`src/rtl/slow_cdc_tx.sv`:
```
// rtl/slow_cdc_tx.sv - slow-domain source stage of the slow-to-fast toggle synchronizer
// Optional feature macro: CDC_TX_COUNT_EN (builds the 8-bit wrap-around launch counter on tx_count)
module slow_cdc_tx #(
  parameter int DW          = 4,
  parameter int DEPTH       = 4,
  parameter int ACK_TIMEOUT = 15
) (
  input  logic                     slow_clk,
  input  logic                     rst,
  input  logic                     in_valid,
  output logic                     in_ready,
  input  logic [DW-1:0]            in_data,
  output logic                     out,
  output logic [DW-1:0]            data_out,
  input  logic                     ack_tgl,
  output logic                     busy,
  output logic [$clog2(DEPTH):0]   level,
  output logic                     timeout_err,
  output logic [7:0]               tx_count
);

  localparam int PW = $clog2(DEPTH);
  localparam int LW = PW + 1;
  localparam int CW = $clog2(ACK_TIMEOUT);

  typedef enum logic [1:0] {IDLE, SEND, WAIT_ACK} state_t;

  state_t        state;
  logic [DW-1:0] mem [DEPTH];
  logic [PW-1:0] wr_ptr;
  logic [PW-1:0] rd_ptr;
  logic [CW-1:0] wait_cnt;
  logic          ack_s1;
  logic          ack_s2;
  logic          ack_s3;
  logic          ack_edge;
  logic          push;
  logic          pop;

  // Ready looks only at the registered level, so a same-cycle pop never frees a slot at full.
  assign in_ready = !rst && (level != LW'(DEPTH));
  assign push     = in_valid && in_ready;
  // The only consumer of the FIFO is the launch out of IDLE.
  assign pop      = (state == IDLE) && (level != '0);
  assign ack_edge = ack_s2 ^ ack_s3;
  assign busy     = (state != IDLE) || (level != '0);

  // Three-flop synchronizer for the fast-domain toggle; the last two flops form the edge detector.
  always_ff @(posedge slow_clk or posedge rst) begin
    if (rst) begin
      ack_s1 <= 1'b0;
      ack_s2 <= 1'b0;
      ack_s3 <= 1'b0;
    end else begin
      ack_s1 <= ack_tgl;
      ack_s2 <= ack_s1;
      ack_s3 <= ack_s2;
    end
  end

  // FIFO storage; contents need no reset because level and pointers define validity.
  always_ff @(posedge slow_clk) begin
    if (push) begin
      mem[wr_ptr] <= in_data;
    end
  end

  // FIFO pointers and occupancy; pointers wrap naturally at DEPTH (power of two).
  always_ff @(posedge slow_clk or posedge rst) begin
    if (rst) begin
      wr_ptr <= '0;
      rd_ptr <= '0;
      level  <= '0;
    end else begin
      if (push) begin
        wr_ptr <= wr_ptr + 1'b1;
      end
      if (pop) begin
        rd_ptr <= rd_ptr + 1'b1;
      end
      case ({push, pop})
        2'b10:   level <= level + 1'b1;
        2'b01:   level <= level - 1'b1;
        default: level <= level;
      endcase
    end
  end

  // Handshake FSM: launch a word, hold it stable, then wait for the echoed toggle or give up.
  always_ff @(posedge slow_clk or posedge rst) begin
    if (rst) begin
      state       <= IDLE;
      out         <= 1'b0;
      data_out    <= '0;
      timeout_err <= 1'b0;
      wait_cnt    <= '0;
    end else begin
      case (state)
        IDLE: begin
          if (level != '0) begin
            state    <= SEND;
            data_out <= mem[rd_ptr];
            out      <= 1'b1;
          end
        end
        SEND: begin
          state    <= WAIT_ACK;
          out      <= 1'b0;
          wait_cnt <= '0;
        end
        WAIT_ACK: begin
          // An ack arriving on the last allowed cycle still counts as a clean completion.
          if (ack_edge) begin
            state <= IDLE;
          end else if (wait_cnt == CW'(ACK_TIMEOUT - 1)) begin
            state       <= IDLE;
            timeout_err <= 1'b1;
          end else begin
            wait_cnt <= wait_cnt + 1'b1;
          end
        end
        default: begin
          state <= IDLE;
          out   <= 1'b0;
        end
      endcase
    end
  end

`ifdef CDC_TX_COUNT_EN
  logic [7:0] tx_count_q;

  // Launch counter, wraps 255 -> 0.
  always_ff @(posedge slow_clk or posedge rst) begin
    if (rst) begin
      tx_count_q <= 8'd0;
    end else if (pop) begin
      tx_count_q <= tx_count_q + 8'd1;
    end
  end

  assign tx_count = tx_count_q;
`else
  assign tx_count = 8'd0;
`endif

endmodule

```
`config.mk`:
```
export PLATFORM = asap7
export DESIGN_NAME = slow_cdc_tx
export DESIGN_NICKNAME = d
export VERILOG_FILES = /design/src/rtl/slow_cdc_tx.sv
export SDC_FILE = /design/constraint.sdc
export NUM_CORES = 1
export LEC_CHECK = 0
export BUFFER_PORTS_ARGS = -buffer_cell BUFx4_ASAP7_75t_R
export CORE_UTILIZATION = 60
export CORNER = TC
export CTS_BUF_LIST = BUFx8_ASAP7_75t_R
export CTS_CLUSTER_DIAMETER = 10
export DETAILED_ROUTE_END_ITERATION = 7
export HOLD_SLACK_MARGIN = 8.0
export PLACE_DENSITY = 0.91
export SLEW_MARGIN = 10
export SYNTH_ARGS = -nofsm -noshare
export SYNTH_HDL_FRONTEND = slang
export SYNTH_SLANG_ARGS = --single-unit
export TNS_END_PERCENT = 5
```
`constraint.sdc`:
```
# times in ps, capacitances in fF
create_clock -name slow_clk -period 270 [get_ports slow_clk]
set_input_delay 40.5 -clock slow_clk [delete_from_list [all_inputs] [get_ports slow_clk]]
set_output_delay 40.5 -clock slow_clk [all_outputs]
set_load 2 [all_outputs]
```
==> run metrics, run 1 <==
die width 8.90 um; register area 13.0 sq um; Worst setup EP type flip-flop; Least-Margin Pin Slew 83.8 ps; FP Rows 25; status completed; critical path class flip-flop to flip-flop; RSZ-0062 raised after global routing false; CTS root buf BUFx8; largest net degree at the start of global routing 25; Worst Hold Slack 18.0 ps; Multi-input gate area 12.1 sq um; Post-route DRC 0; setup_tns 0 ps; fraction of registers with async set or reset after synthesis 0.579; DRT antenna net count 0; post-DP HPWL 334 um; count of final setup violators 0; Worst VDD drop 5.30 mV; min cycle time layout 257 ps; DR vias/cell 6.11; Clk pin slew, worst setup/hold paths 15 ps; cts repair resizes 0; Core ar. 46.3 sq um; Synth Warn # 1; flops & latches, synth 38; Max Cap Viol 0; # fillers 227; diodes inserted 0; synthesized area per cell 0.140 sq um; synth unique cells 38; CTS tree done; initial core utilization 0.618; vias in the first global route 1678; htree depth 2; CP arrival 294 ps; Layout Nets 255; die area 79.3 sq um; IO Port Bufs 18; Syn Std Cell Area 28.6 sq um; Area growth syn-to-layout 15.8%; Wirelength per Cell 1.46 um; CTS Sinks 38; pins over their slew limit 0; Synth Instances 204; Slew HR 0.738; Die Y-Extent 8.90 um; DR vias 1820; critical path peak fanout 22; PwrDens 26700 mW/mm^2; drt total wl 435 um; 1st-iter DRT viols 44; Tcrit/Tclk final 0.953; Ports 27; Worst Hold Class input port to flip-flop; sequential share of the synthesized area 0.455; gr usage total 0.0734; grt ovf 0; drt pass-1 iters 2; ratio of cells with drive above 1 in the final layout 0.331; post-synth top area share 0.292; count of final hold-check violations 0; first-pass GRT wire length 730 um; startpoint types flip-flop; worst path required time 306 ps; Num CTS Buffers 5; achievable frequency 3.89 GHz; Synth Flop Type DFFASRHQNx1; Clk Latency, worst-skew pair 48 ps; dominant cells by area after synthesis DFFASRHQNx1 (29%), DFFHQNx1 (16%), INVx1 (5.2%); Bufs on Longest Clock Path 2; clock skew 2.37 ps; Leak 23.9 nW; post-synth top area cell DFFASRHQNx1; total power 0.000884 W; GP Congestion 0.519
## where the power goes
| part | switching (W) | total [W] | internal [W] |
|---|---|---|---|
| Clock | 0.0000547 | 0.000132 | 0.0000769 |
| Sequential | 0.0000608 | 0.000340 | 0.000280 |
| Combinational | 0.000194 | 0.000412 | 0.000218 |
## cells by family after synthesis
family | after synthesis | share of synthesized area
xor+xnor | 7 | 0.0413
other cells | 2 | 0.00306
compound gates | 47 | 0.172
simple gates | 58 | 0.209
buf+inv | 52 | 0.120
flops | 38 | 0.455
## sequential cells by signal (all words and copies together) (netlist names)
name / flops
ack_s1: 1
ack_s2: 1
ack_s3: 1
data_out: 4
level: 3
mem: 16
out: 1
rd_ptr: 2
state: 2
timeout_err: 1
wait_cnt: 4
wr_ptr: 2
## Yosys cell counts (all sizes together), types with 2 or more instances
cell and count:
DFFHQN 16, AND3 12, OR4 3, AND4 5
NAND2 15, INV 36, AND5 2, BUF 16
AO21 23, NOR2 2, XOR2 2, DFFASRHQN 22
XNOR2 5, AOI21 4, OA21 8, OA211 10
OR3 8, AND2 7
## cells in the final DEF, fill, tap and decap left out, types with 6 or more instances in the layout
cell,n
DFFASRHQNx1,22
INVx1,35
OR3x1,8
TIELOx1,8
NAND2x1,13
DFFHQNx1,16
AND2x2,6
OA211x2,10
AO21x2,13
AND3x1,11
TIEHIx1,22
BUFx8,6
OA21x2,8
BUFx4,18
AO21x1,10
## critical path, cell delays in order (launching register included)
cell and delay (ps):
DFFASRHQNx1 77, NAND2x1 31, OA211x2 41, BUFx6f 32
AND4x2 40, AO21x2 17
## per-layer routing
metal | track usage | wire [um] | vias to the layer above
M7 | 0 | 0 | -
M6 | 0 | 0 | 0
M5 | 0.0316 | 20 | 0
M4 | 0.0333 | 50 | 19
M3 | 0.147 | 214 | 112
M2 | 0.147 | 150 | 975
M1 | - | - | 714
## cell type report
class / instances / share of cell area
Sequential cell: 38 / 0.393
Multi-Input combinational cell: 112 / 0.365
Timing Repair Buffer: 24 / 0.0727
Inverter: 36 / 0.0511
Tap cell: 50 / 0.0441
Tie cell: 30 / 0.0396
Clock buffer: 6 / 0.0317
Clock inverter: 2 / 0.00308
## timing repair
item                                   CTS  global route
endpoints found under the hold margin    1             0
setup endpoints to repair                0             0
hold buffers                             1             0
setup buffers                            0             0
## final timing paths
check / start / endpoint / slack [ps] / depth (start not counted)
worst max-delay path: level[0] / mem[0][0] / 13 / 5
min in group asynchronous: rst / wr_ptr[0] / 31 / 3
worst max register to register: level[0] / mem[0][0] / 13 / 5
worst min register to register: ack_s1 / ack_s2 / 47 / 1
worst min-delay path: ack_tgl / ack_s1 / 18 / 2
max in group asynchronous: rst / data_out[3] / 218 / 3
## through the flow
stage	area [sq um]	util	cells	setup WS [ps]
5_1_grt	33.1	0.715	298	9.09
3_5_place_dp	31.9	0.689	289	14.7
4_1_cts	33.1	0.715	298	17.6
2_1_floorplan	29.8	-	232	37.1
3_3_place_gp	31.9	0.689	289	24.2
6_report	33.1	0.715	298	12.7
Note: power is estimated with default switching activity, not from simulation.
==> run 2, diff against run 1 <==
--- a/config.mk
+++ b/config.mk
@@ -12,6 +12,7 @@
 export CTS_CLUSTER_DIAMETER = 10
 export DETAILED_ROUTE_END_ITERATION = 7
 export HOLD_SLACK_MARGIN = 8.0
+export MAX_ROUTING_LAYER = M5
 export PLACE_DENSITY = 0.91
 export SLEW_MARGIN = 10
 export SYNTH_ARGS = -nofsm -noshare
==> run 2 against run 1 <==
  * Via count up 0.99%
  * Total power down 0.88%
  * Cell count unchanged
  * Register-to-register slack better by 3 ps
  * Combinational power about the same
  * Critical path depth unchanged
  * Sequential share of layout area up 0.10 points
  * Global-route usage up 2.1 points
  * Non-clock buffer count unchanged
  * Utilization down 0.19 points
  * Largest cell class unchanged
==> run metrics, run 2 (synthesis results as in run 1) <==
DRT antenna net count 0; max reg flops 16; Tcrit/Tclk final 0.943; Most flops, register mem; DR vias 1838; Clk Latency, worst-skew pair 48 ps; GP Congestion 0.534; Post-Layout Cell Count 298; Hold Buf Count CTS 1; post-DP HPWL 327 um; cts repair resizes 0; CTS root buf BUFx8; Worst Hold Class input port to flip-flop; Max Cap Viol 0; final worst slack 15.5 ps; clock power share 0.142; Post-route DRC 0; leading cell type in the layout, fill and taps excluded INVx1; largest net degree at the start of global routing 25; FP Rows 25; count of final hold-check violations 0; CTS Sinks 38; worst path required time 306 ps; vias in the first global route 1715; htree depth 2; gr usage total 0.0948; hold depth 2; CTS tree done; Layout Nets 255; Num CTS Buffers 5; Leak 23.7 nW; Switching Share 0.356; most frequent cells in the layout INVx1 (34), DFFASRHQNx1 (22), TIEHIx1 (22), BUFx4 (18), DFFHQNx1 (16); RSZ-0062 raised after global routing false; CP arrival 291 ps; PwrDens 26600 mW/mm^2; cell count after placement 289; Worst VDD drop 6.42 mV; min cycle time layout 254 ps; die area 79.3 sq um; first-pass GRT wire length 732 um; Die Y-Extent 8.90 um; critical path class flip-flop to flip-flop; reg2reg path depth 5; drt total wl 433 um; initial core utilization 0.618; IO Port Bufs 18; Comb power frac 0.469; Least-Margin Pin Slew 82.7 ps; diodes inserted 0; Bufs on Longest Clock Path 2; final core utilization 0.713; status completed; finished layout cell area 33.0 sq um; Sw Pwr 0.000312 W; Post-CTS Setup Bufs 0; setup_tns 0 ps; pre-CTS setup slack 18.5 ps; pins over their slew limit 0; Area growth syn-to-layout 15.5%; Clk pin slew, worst setup/hold paths 16 ps; achievable frequency 3.93 GHz; Ports 27; Seq pwr share 0.389; critical path peak fanout 22; Wirelength per Cell 1.45 um; Pint 0.000564 W; grt ovf 0; biggest registers after layout mem: 16 flops, data_out: 4 flops, wait_cnt: 4 flops; DR vias/cell 6.17; drt pass-1 iters 2; startpoint types flip-flop; Worst setup EP type flip-flop; ratio of cells with drive above 1 in the final layout 0.335; Slew HR 0.742; count of final setup violators 0; die width 8.90 um; DP Area 31.9 sq um; Core ar. 46.3 sq um; clock skew 2.75 ps; 1st-iter DRT viols 25
[run 2: cell count changes in the layout (fill, tap and decap cells not counted), sizes merged]
cell	delta
BUF	-1
INV	+1
[run 2: power by group through the flow]
stage	Sequential, W	Combinational, W	Clock, W
after floorplan	0.000328	0.000369	0
after global routing	0.000346	0.000428	0.000131
after global placement	0.000344	0.000404	0
final	0.000341	0.000411	0.000124
after detailed placement	0.000345	0.000410	0
after CTS	0.000340	0.000412	0.000125
[run 2: area by class of cell]
class,count,area [sq um]
Timing Repair Buffer,24,2.41
Clock buffer,5,0.875
Tie cell,30,1.31
Clock inverter,3,0.190
Inverter,36,1.69
Tap cell,50,1.46
Multi-Input combinational cell,112,12.1
Sequential cell,38,13.0
Fill cell,235,13.3
[run 2: worst max-delay path: stages (launching register included)]
cell and delay, ps:
DFFASRHQNx1 77, NAND2x1 31, OA211x2 41, BUFx6f 35, AND4x2 39, AO21x2 17
[run 2: metrics by stage]
stage,total power (W),hold slack [ps]
after floorplan,0.000697,30.1
after global placement,0.000747,46.9
after detailed placement,0.000755,47.5
after CTS,0.000878,17.2
after global routing,0.000904,16.3
final,0.000877,16.8
[run 2: path summary, 6_finish.rpt]
check / start / to / slack (ps)
max: level[0] / mem[0][0] / 16
min: ack_tgl / ack_s1 / 17
max reg2reg: level[0] / mem[0][0] / 16
min reg2reg: ack_s1 / ack_s2 / 47
max in group asynchronous: rst / data_out[0] / 219
min in group asynchronous: rst / ack_s3 / 30
[run 2: routing by layer]
layer  routed length (um)  track usage  vias to the layer above
M1                      -            -                      713
M2                    160        0.150                     1005
M3                    215        0.148                      100
M4                     40       0.0296                       20
M5                     17       0.0277                        0
M6                      0            -                        0
M7                      0            -                        -
